### config.mk
export PLATFORM = asap7
export DESIGN_NAME = mdu
export DESIGN_NICKNAME = d
export VERILOG_FILES = /design/src/rtl/mdu.sv
export SDC_FILE = /design/constraint.sdc
export NUM_CORES = 1
export LEC_CHECK = 0
export BUFFER_PORTS_ARGS = -buffer_cell BUFx2_ASAP7_75t_R
export CORE_MARGIN = 1
export CORE_UTILIZATION = 26
export CORNER = BC
export DETAILED_ROUTE_END_ITERATION = 16
export GPL_ROUTABILITY_DRIVEN = 0
export SYNTH_ARGS = -nofsm -noshare
export SYNTH_HDL_FRONTEND = slang
export SYNTH_SLANG_ARGS = --single-unit
### constraint.sdc
# times in ps, capacitances in fF
create_clock -name clk -period 570 [get_ports clk]
set_input_delay 114 -clock clk [delete_from_list [all_inputs] [get_ports clk]]
set_output_delay 114 -clock clk [all_outputs]
set_load 1 [all_outputs]
### src/rtl/mdu.sv
`default_nettype none
// +--------------------------------------------------------------------------+
// | mdu : iterative MULT/DIV unit with HI/LO registers, one bit per cycle.   |
// | Divide datapath present only when MDU_DIV_EN is defined.                 |
// | Rev 1.0                                                                  |
// +--------------------------------------------------------------------------+
module mdu #(
    parameter int WIDTH = 32
) (
    input  logic             clk,
    input  logic             reset,
    input  logic             start,
    input  logic [2:0]       op,
    input  logic [WIDTH-1:0] a,
    input  logic [WIDTH-1:0] b,
    output logic             busy,
    output logic             done,
    output logic [WIDTH-1:0] hi,
    output logic [WIDTH-1:0] lo,
    output logic             dbz
);

    localparam int c_CW = $clog2(WIDTH);

    typedef enum logic [1:0] {
        S_IDLE = 2'd0,
        S_RUN  = 2'd1,
        S_DONE = 2'd2
    } state_t;

    state_t             r_state;
    logic [c_CW-1:0]    r_cnt;
    logic [2*WIDTH-1:0] r_p;      // mult: {partial, multiplier}; div: {remainder, quotient}
    logic [WIDTH-1:0]   r_m;
    logic               r_neg;
    logic               r_busy;
    logic               r_done;
    logic               r_dbz;
    logic [WIDTH-1:0]   r_hi;
    logic [WIDTH-1:0]   r_lo;

    logic               w_is_mul;
    logic               w_is_div;
    logic               w_a_neg;
    logic               w_b_neg;
    logic [WIDTH-1:0]   w_a_mag;
    logic [WIDTH-1:0]   w_b_mag;
    logic [WIDTH:0]     w_msum;
    logic [2*WIDTH-1:0] w_mul_next;
    logic [2*WIDTH-1:0] w_prod;
    logic [2*WIDTH-1:0] w_next;

    // Signed ops work on magnitudes; the sign is restored on the final step.
    assign w_is_mul = (op[2:1] == 2'b00);
    assign w_a_neg  = op[0] & a[WIDTH-1];
    assign w_b_neg  = op[0] & b[WIDTH-1];
    assign w_a_mag  = w_a_neg ? -a : a;
    assign w_b_mag  = w_b_neg ? -b : b;

    assign w_msum     = {1'b0, r_p[2*WIDTH-1:WIDTH]} + (r_p[0] ? {1'b0, r_m} : '0);
    assign w_mul_next = {w_msum, r_p[WIDTH-1:1]};
    assign w_prod     = r_neg ? -w_mul_next : w_mul_next;

`ifdef MDU_DIV_EN
    logic               r_div;
    logic               r_sgn;
    logic               r_rneg;
    logic [WIDTH:0]     w_shift;
    logic [WIDTH:0]     w_diff;
    logic [2*WIDTH-1:0] w_div_next;
    logic [WIDTH-1:0]   w_q;
    logic [WIDTH-1:0]   w_r;

    // Restoring step; a zero divisor never borrows, giving all-ones / dividend.
    assign w_is_div   = (op[2:1] == 2'b01);
    assign w_shift    = r_p[2*WIDTH-1:WIDTH-1];
    assign w_diff     = w_shift - {1'b0, r_m};
    assign w_div_next = w_diff[WIDTH] ? {w_shift[WIDTH-1:0], r_p[WIDTH-2:0], 1'b0}
                                      : {w_diff[WIDTH-1:0],  r_p[WIDTH-2:0], 1'b1};
    assign w_q        = r_neg  ? -w_div_next[WIDTH-1:0]       : w_div_next[WIDTH-1:0];
    assign w_r        = r_rneg ? -w_div_next[2*WIDTH-1:WIDTH] : w_div_next[2*WIDTH-1:WIDTH];
    assign w_next     = r_div ? w_div_next : w_mul_next;
`else
    assign w_is_div   = 1'b0;
    assign w_next     = w_mul_next;
`endif

    always_ff @(posedge clk) begin
        if (reset) begin
            r_state <= S_IDLE;
            r_cnt   <= '0;
            r_p     <= '0;
            r_m     <= '0;
            r_neg   <= 1'b0;
            r_busy  <= 1'b0;
            r_done  <= 1'b0;
            r_dbz   <= 1'b0;
            r_hi    <= '0;
            r_lo    <= '0;
`ifdef MDU_DIV_EN
            r_div   <= 1'b0;
            r_sgn   <= 1'b0;
            r_rneg  <= 1'b0;
`endif
        end else if (r_state == S_RUN) begin
            r_p <= w_next;
            if (r_cnt == '0) begin
                r_state <= S_DONE;
                r_busy  <= 1'b0;
                r_done  <= 1'b1;
`ifdef MDU_DIV_EN
                if (r_div) begin
                    r_dbz <= (r_m == '0);
                    if (!(r_sgn && (r_m == '0))) begin
                        r_hi <= w_r;
                        r_lo <= w_q;
                    end
                end else
`endif
                begin
                    r_hi <= w_prod[2*WIDTH-1:WIDTH];
                    r_lo <= w_prod[WIDTH-1:0];
                end
            end else begin
                r_cnt <= r_cnt - 1'b1;
            end
        end else begin
            r_state <= S_IDLE;
            r_done  <= 1'b0;
            if (start) begin
                if (w_is_mul || w_is_div) begin
                    r_state <= S_RUN;
                    r_busy  <= 1'b1;
                    r_dbz   <= 1'b0;
                    r_cnt   <= c_CW'(WIDTH - 1);
                    r_neg   <= w_a_neg ^ w_b_neg;
`ifdef MDU_DIV_EN
                    r_div   <= w_is_div;
                    r_sgn   <= op[0];
                    r_rneg  <= w_a_neg;
                    if (w_is_div) begin
                        r_p <= {{WIDTH{1'b0}}, w_a_mag};
                        r_m <= w_b_mag;
                    end else
`endif
                    begin
                        r_p <= {{WIDTH{1'b0}}, w_b_mag};
                        r_m <= w_a_mag;
                    end
                end else if (op == 3'd4) begin
                    r_hi <= a;
                end else if (op == 3'd5) begin
                    r_lo <= a;
                end
            end
        end
    end

    assign busy = r_busy;
    assign done = r_done;
    assign hi   = r_hi;
    assign lo   = r_lo;
    assign dbz  = r_dbz;

endmodule
`default_nettype wire

==> run_results.csv, run 1 <==
group,metric,value,unit
run_status,status,"completed",
sta,period_needed,524.5,ps
critical_path,crit_type,"reg2reg",
clocking,cts-htree-levels,4,
sta,setup_viol,0,
die,initial_core_util,0.2611,
final_layout,nets,1900,
critical_path,endpoint_kind,"flop",
critical_path,critPathArrivalTime,576,ps
place,hpwl,4825,um
clocking,post_cts_resized,0,
final_layout,areaGrowthSynthToFinish,7.941,%
final_layout,final_cell_area,235.7,um^2
critical_path,cp-start-kind,"flop",
hold_path,hp-start,"hi[9]",
hold_path,min_path_type,"reg2reg",
yosys,synth_seq_cells,170,
place,placedCellCount,2077,
final_layout,drive_above_1_share,0.4148,
yosys,ys.flop_type,"DFFHQNx1",
routing,drc,0,
die,io_pins,137,
pwr,leakagePower,0.1629,uW
sta,fmaxAchievable,1906,MHz
yosys,syn_nets,1874,
grt,grt_overflow,0,
clocking,cts_buffers,17,
sta,tightest_slew,232.5,ps
grt,first_global_vias,15150,
die,num_rows,107,
critical_path,crit_start,"r_p[0]",
clocking,path_clk_slew,11,ps
final_layout,seq_area,49.59,um^2
clocking,cts_buffer_depth,2,
sta,drv_slew,0,
die,core,836.2,um^2
clocking,cts_root_buf,"BUFx8",
sta,setup_tns,0,ps
die,die_h,30.98,um
pwr,pwr-share-clk,0.406,
grt,grt_usage,0.07835,
yosys,yosysWarningCount,1,
place,placedInstanceArea,227.2,um^2
yosys,ys_seq_area_frac,0.2271,
routing,drt-initial-drc-count,461,
final_layout,fin_cells,2110,
pwr,internal_power,1001,uW
routing,drt-vias-per-instance,8.352,
pwr,ir_drop,2.560,mV
sta,rsz0062_at_grt,"no",
die,die_area,959.6,um^2
routing,wl_per_cell,3.025,um
routing,drt-pass1-iter-count,4,
clocking,clock_latency,69,ps
routing,vias,17622,
critical_path,crit_required,621,ps
routing,drt-m2-wl,2407,um
final_layout,final.fill_count,3644,
clocking,post-cts-setup-buffers,0,
pwr,seq_power_share,0.361,
flow_run,cap_violations,0,
sta,hold_violations,0,
yosys,synth_cell_type_count,42,
pwr,p_per_area,6039,mW/mm^2
place,io_buffers,135,
final_layout,n_antenna_cell,0,
sta,holdWs,40.80,ps
critical_path,path_max_fanout,75,
yosys,syn_inst,1803,
sta,skew,13.27,ps
critical_path,r2r-start,"r_p[0]",
pwr,switching_power,421.8,uW
sta,fin_crit_sh,0.9202,
grt,grt_pass1_wl,9247,um
routing,dr_wl_m4,686,um
clocking,cts_tree,"built",
final_layout,multiInputGateArea,151.9,um^2
pwr,swShare,0.2964,
grt,grt_max_degree,110,
clocking,clock-sinks,170,
routing,totalWireLength,6382,um
yosys,netlist_area,218.3,um^2
yosys,syn_area_per_cell,0.1211,um^2
pwr,combPwrFrac,0.232,
clocking,hold_buffers,0,
die,die_w,30.98,um
yosys,async_flop_share,0,
routing,final_antenna_net_count,0,
routing,m3_length,3126,um
sta,worst_slew_margin_rel,0.2734,
==> cell type report <==
| class | instances | share of cell area |
|---|---|---|
| Tie cell | 1 | 0.0001856 |
| Tap cell | 268 | 0.03316 |
| Inverter | 143 | 0.02660 |
| Sequential cell | 170 | 0.2104 |
| Timing Repair Buffer | 152 | 0.05080 |
| Multi-Input combinational cell | 1344 | 0.6444 |
| Clock inverter | 8 | 0.005259 |
| Clock buffer | 24 | 0.02914 |
==> through the flow <==
stage / util / total power (uW) / setup slack (ps)
finish: 0.2818 / 1423 / 45.46
global route: 0.2818 / 1455 / 69.76
CTS: 0.2814 / 1424 / 97.20
detailed placement: 0.2717 / 855.3 / 71.03
global placement: 0.2712 / 852.3 / 73.96
floorplan: - / 784.8 / 46.84
==> cells in the mapped netlist (7+ instances only) <==
cell,n,area [um^2]
XNOR2x2,130,20.85
NAND3x1,12,1.925
OR3x1,83,7.261
OR5x1,21,2.449
AND4x1,18,1.837
INVx1,143,6.255
OA222x2,8,1.400
OAI21x1,26,3.033
AOI21x1,50,5.832
BUFx2,140,10.21
NOR2x1,82,7.173
OA211x2,95,11.08
DFFHQNx1,170,49.57
NAND2x1,83,7.261
AO211x2,7,1.633
AO221x1,9,1.312
OA31x2,8,1.750
AOI211x1,34,5.949
AO22x1,11,1.443
AND3x1,67,5.861
AO32x1,17,1.983
AND2x2,83,7.261
OR2x2,58,5.074
AND5x1,13,1.516
OAI22x1,31,4.520
OA21x2,110,11.23
OR4x1,35,3.572
XOR2x2,58,9.302
AO21x1,162,14.17
==> metal layers <==
layer / up-vias / global-route usage
M1: 6438 / -
M2: 9837 / 0.1785
M3: 1206 / 0.1598
M4: 139 / 0.02400
M5: 2 / 0.01784
M6: 0 / 0
M7: - / 0
==> registers in the layout (all words and copies together) (netlist names) <==
register / cells
r_cnt: 5
done: 1
hi: 32
r_m: 32
r_p: 64
r_neg: 1
busy: 1
r_state: 2
lo: 32
==> worst paths after layout <==
path / end / slack [ps] / cells past startpoint
max: hi[31] / 45 / 14
min: hi[9] / 41 / 1
max reg2reg: hi[31] / 45 / 14
min reg2reg: hi[9] / 41 / 1
==> placed cells by master (no fill, tap or decap), drive strengths merged, types with 50 or more instances in the layout <==
cell and count:
AND2 83, AND3 67, AO21 162, AOI21 50, BUF 176, DFFHQN 170, INV 149, NAND2 83
NOR2 82, OA21 110, OA211 95, OR2 58, OR3 83, XNOR2 132, XOR2 58
==> power groups by stage <==
stage | Combinational (uW) | Clock, uW | Sequential, uW
floorplan | 269 | 0 | 515
global placement | 325 | 0 | 527
detailed placement | 328 | 0 | 528
CTS | 329 | 581 | 514
global route | 343 | 596 | 516
finish | 331 | 578 | 514
==> worst max-delay path, cell delays in order, from the launching register on <==
cell	delay, ps
DFFHQNx2	58
BUFx6f	26
BUFx16f	33
NOR2x1	27
XNOR2x2	31
AO32x1	39
NAND2x1	23
OA31x2	25
OA31x2	25
OA21x2	21
XOR2x2	32
AND5x1	38
AND5x1	30
AO21x1	14
OA31x2	18
==> cell families after synthesis <==
| kind of cell | synth area share |
|---|---|
| AOI/OAI and AO/OA | 0.3122 |
| and+or+nand+nor | 0.2389 |
| buffers and inverters | 0.07740 |
| xor gates and xnor gates | 0.1397 |
| DFF | 0.2271 |
| adders and majority gates | 0.004541 |
| other | 0.0002003 |
No activity file was read; power rests on OpenSTA's default activity.
==> run 2, diff against run 1 <==
- CELL_PAD_IN_SITES_DETAIL_PLACEMENT: default -> 0
- CELL_PAD_IN_SITES_GLOBAL_PLACEMENT: default -> 1
- PLACE_DENSITY_LB_ADDON: default -> 0.1
==> run_results.csv, run 2 (synthesized netlist as in run 1, its figures left out) <==
group,metric,value,unit
sta,hold_violations,0,
pwr,internal_power,1045,uW
final_layout,nets,1903,
clocking,cts-htree-levels,4,
clocking,path_clk_slew,13,ps
die,die_w,30.98,um
die,die_h,30.98,um
routing,m3_length,3533,um
sta,setup_ws,97.51,ps
die,initial_core_util,0.2611,
final_layout,final_cell_area,237.4,um^2
routing,final_antenna_net_count,0,
critical_path,r2r-start,"r_p[0]",
critical_path,crit_type,"reg2reg",
final_layout,largest_register_ffs,64,
flow_run,cap_violations,0,
hold_path,hp-start,"hi[12]",
pwr,pwr-share-clk,0.433,
grt,grt_max_degree,73,
place,io_buffers,135,
clocking,cts_root_buf,"BUFx8",
critical_path,crit_required,623,ps
die,num_rows,107,
grt,grt_pass1_wl,10230,um
grt,grt_usage,0.08954,
sta,period_needed,472.5,ps
die,die_area,959.6,um^2
grt,first_global_vias,15175,
critical_path,reg2reg_depth,14,
final_layout,final_common_cell,"DFFHQNx1",
routing,dr_wl_m4,309,um
sta,tightest_slew,201.0,ps
critical_path,critPathArrivalTime,525,ps
hold_path,min_path_cells,1,
critical_path,cp-start-kind,"flop",
final_layout,utilization,0.2839,
clocking,post_cts_resized,0,
clocking,cts_tree,"built",
final_layout,n_antenna_cell,0,
pwr,switching_power,449.1,uW
routing,wl_per_cell,3.435,um
sta,fin_crit_sh,0.8289,
pwr,power,1494,uW
routing,drt-vias-per-instance,8.129,
clocking,clock-sinks,170,
sta,worst_slew_margin_rel,0.3719,
die,io_pins,137,
place,placedInstanceArea,227.5,um^2
run_status,status,"completed",
sta,fmaxAchievable,2116,MHz
critical_path,path_max_fanout,16,
pwr,p_per_area,6295,mW/mm^2
critical_path,crit_start,"r_p[0]",
routing,highest_layer,"M5",
grt,grt_overflow,0,
sta,rsz0062_at_grt,"no",
sta,setup_tns,0,ps
final_layout,top_register,"r_p",
pwr,ir_drop,2.917,mV
sta,setup_viol,0,
routing,totalWireLength,7258,um
clocking,cts_buffer_depth,2,
pwr,combPwrFrac,0.223,
clocking,post-cts-setup-buffers,0,
die,core,836.2,um^2
pwr,seq_power_share,0.345,
clocking,cts_buffers,17,
routing,drt-pass1-iter-count,6,
critical_path,endpoint_kind,"flop",
routing,drt-m2-wl,3294,um
routing,vias,17176,
clocking,hold_buffers,0,
place,hpwl,5466,um
final_layout,drive_above_1_share,0.4157,
routing,drt-initial-drc-count,356,
final_layout,areaGrowthSynthToFinish,8.728,%
hold_path,min_path_type,"reg2reg",
routing,drc,0,
pwr,leakagePower,0.1634,uW
sta,drv_slew,0,
pwr,swShare,0.3005,
clocking,clock_latency,66,ps
sta,skew,8.896,ps
place,preCtsSetupSlack,68.91,ps
final_layout,layout_common_cells,"DFFHQNx1, AO21x1, INVx1, BUFx2, XNOR2x2",
-- run 2: area by class of cell --
type	instances	area [um^2]
Clock buffer	22	7.494
Clock inverter	10	2.420
Fill cell	3933	598.8
Inverter	143	6.269
Multi-Input combinational cell	1344	151.9
Sequential cell	170	49.59
Tap cell	268	7.815
Tie cell	1	0.04374
Timing Repair Buffer	155	11.88
-- run 2: path summary, 6_finish.rpt --
path | slack [ps] | end
min reg2reg | 41 | hi[12]
max | 98 | hi[31]
min | 41 | hi[12]
max reg2reg | 98 | hi[31]
-- run 2: metrics by stage --
step           instances  hold slack, ps
3_3_place_gp        2080           40.43
3_5_place_dp        2081           40.26
2_1_floorplan       1803           39.04
4_1_cts             2113           41.04
6_report            2113           40.65
5_1_grt             2113           41.52
-- run 2: worst max-delay path, stage by stage, from the launching register on --
cell and delay, ps:
DFFHQNx2 66, NOR3x1 28, FAx1 36, AO21x1 23, AO221x1 25, AO32x1 30, AO22x1 35, OR4x1 40
NAND2x1 16, AOI211x1 18, XOR2x2 36, AND5x1 38, AND5x1 30, AO21x1 14, OA31x2 19
-- run 2: power groups by stage --
stage	registers [uW]	clock network, uW	logic, uW
detailed placement	529	0	335
floorplan	515	0	269
global route	516	670	349
finish	515	646	333
CTS	515	656	336
global placement	529	0	335
-- run 2: metal layers --
| metal | vias up | global-route usage |
|---|---|---|
| M2 | 9991 | 0.2203 |
| M5 | 0 | 0.01555 |
| M1 | 6445 | - |
| M4 | 99 | 0.01762 |
| M7 | - | 0 |
| M6 | 0 | 0 |
| M3 | 641 | 0.1801 |
==> run 3, diff against run 2 <==
- clock period: 570 -> 410 ps (I/O delays scaled with it)
==> run_results.csv, run 3 (synthesized netlist as in run 1, its figures left out) <==
group,metric,value,unit
clocking,clock-sinks,170,
critical_path,endpoint_kind,"flop",
sta,tightest_slew,216.8,ps
clocking,cts_buffers,17,
critical_path,crit_required,462,ps
final_layout,n_antenna_cell,0,
final_layout,nets,2104,
hold_path,min_path_type,"in2reg",
clocking,cts_buffer_depth,2,
routing,final_antenna_net_count,0,
clocking,cts_tree,"built",
place,preCtsSetupSlack,-9.241,ps
pwr,combPwrFrac,0.254,
clocking,cts-htree-levels,4,
grt,grt_max_degree,90,
final_layout,largest_register_ffs,64,
sta,fin_crit_sh,1.016,
die,num_rows,107,
sta,holdWs,35.99,ps
grt,grtUsagem3,0.1917,
critical_path,crit_type,"reg2reg",
critical_path,cp-start-kind,"flop",
pwr,seq_power_share,0.346,
final_layout,drive_above_1_share,0.4844,
routing,vias,18302,
place,io_buffers,135,
sta,setup_viol,9,
die,die_area,959.6,um^2
final_layout,top_register,"r_p",
sta,hold_violations,0,
grt,top_usage_layer,"M2",
pwr,swShare,0.3154,
sta,fmaxAchievable,2400,MHz
die,core,836.2,um^2
sta,rsz0062_at_grt,"yes",
die,initial_core_util,0.2611,
routing,totalWireLength,7536,um
grt,grt_usage,0.09232,
grt,grtUsagem2,0.2182,
grt,grt_overflow,0,
clocking,hold_buffers,0,
grt,use_m4,0.01663,
routing,drt-vias-per-instance,7.909,
sta,skew,7.705,ps
routing,drt-pass1-iter-count,6,
clocking,clock_latency,65,ps
grt,first_global_vias,16064,
critical_path,r2r-start,"r_p[0]",
critical_path,timing.rr.end,"hi[31]",
clocking,path_clk_slew,13,ps
final_layout,final_common_cell,"BUFx3",
final_layout,layout_common_cells,"BUFx3, DFFHQNx1, AO21x1, INVx1, BUFx2",
critical_path,path_max_fanout,27,
run_status,violations,"negative setup slack",
pwr,pwr-share-clk,0.400,
run_status,status,"complete, but fails checks",
die,die_h,30.98,um
grt,grt_pass1_wl,10510,um
place,hpwl,5762,um
clocking,cts_root_buf,"BUFx8",
routing,wl_per_cell,3.257,um
critical_path,reg2reg_depth,14,
sta,drv_slew,0,
critical_path,critPathArrivalTime,469,ps
critical_path,r2r_slack,-7,ps
sta,setup_ws,-6.720,ps
final_layout,areaGrowthSynthToFinish,17.58,%
sta,period_needed,416.7,ps
pwr,internal_power,1399,uW
routing,drc,0,
routing,drt-initial-drc-count,352,
critical_path,crit_start,"r_p[0]",
flow_run,cap_violations,0,
die,die_w,30.98,um
pwr,ir_drop,4.418,mV
die,io_pins,137,
critical_path,crit_path_end,"hi[31]",
pwr,switching_power,644.9,uW
sta,worst_slew_margin_rel,0.3226,
sta,setup_tns,-24.54,ps
pwr,leakagePower,0.1917,uW
pwr,p_per_area,7963,mW/mm^2
[run 3: cell count changes in the layout (fill, tap and decap cells not counted), sizes merged]
cell     before  now
BUF         177  375
CKINVDC       6    7
INV         147  149
[run 3: how the worst min path moves through the flow]
stage	depth (start not counted)	slack [ps]	startpoint	to
after floorplan	1	39	hi[0]	hi[0]
after global placement	1	41	lo[27]	lo[27]
final	2	36	b[31]	r_p[31]
after detailed placement	1	40	hi[0]	hi[0]
after global routing	2	31	b[31]	r_p[31]
after CTS	2	29	b[31]	r_p[31]
[run 3: power groups by stage]
stage | Clock (uW) | Combinational (uW) | Sequential [uW]
floorplan | 0 | 381 | 717
global placement | 0 | 511 | 727
detailed placement | 0 | 510 | 727
CTS | 831 | 513 | 707
global route | 852 | 543 | 708
finish | 817 | 520 | 707
[run 3: per-layer routing]
layer	wire length, um	share of wire
M7	0	0
M6	0	0
M5	158	0.021
M4	355	0.047
M3	3726	0.49
M2	3296	0.44
[run 3: metrics by stage]
stage                     total power [uW]  cell area (um^2)  instances    util
after floorplan                       1098             219.9       1803       -
after global placement                1238             244.9       2265  0.2929
after detailed placement              1236             244.9       2265  0.2929
after CTS                             2051             254.3       2299  0.3041
after global routing                  2103             256.7       2314  0.3070
final                                 2044             256.7       2314  0.3070
[run 3: what timing repair did]
action	in CTS	in global routing
setup endpoints to repair	5	18
pin swaps	4	35
resized for setup	1	24
setup buffers	2	15
[run 3: area by class of cell]
cell class	count	area [um^2]
Clock buffer	19	6.182
Fill cell	4051	579.5
Timing Repair Buffer	356	30.37
Sequential cell	170	49.59
Inverter	143	6.284
Tie cell	1	0.04374
Clock inverter	13	3.003
Tap cell	268	7.815
Multi-Input combinational cell	1344	153.4
[run 3: worst max-delay path, cell delays in order (launching register included)]
cell      delay, ps
DFFHQNx2         49
BUFx6f           19
BUFx6f           15
OR2x2            32
OA33x2           28
AND2x2           18
OA211x2          33
OR5x1            33
OA211x2          28
XNOR2x2          22
NOR2x2            9
AND5x2           31
AND5x1           28
AO21x1           14
OA31x2           19
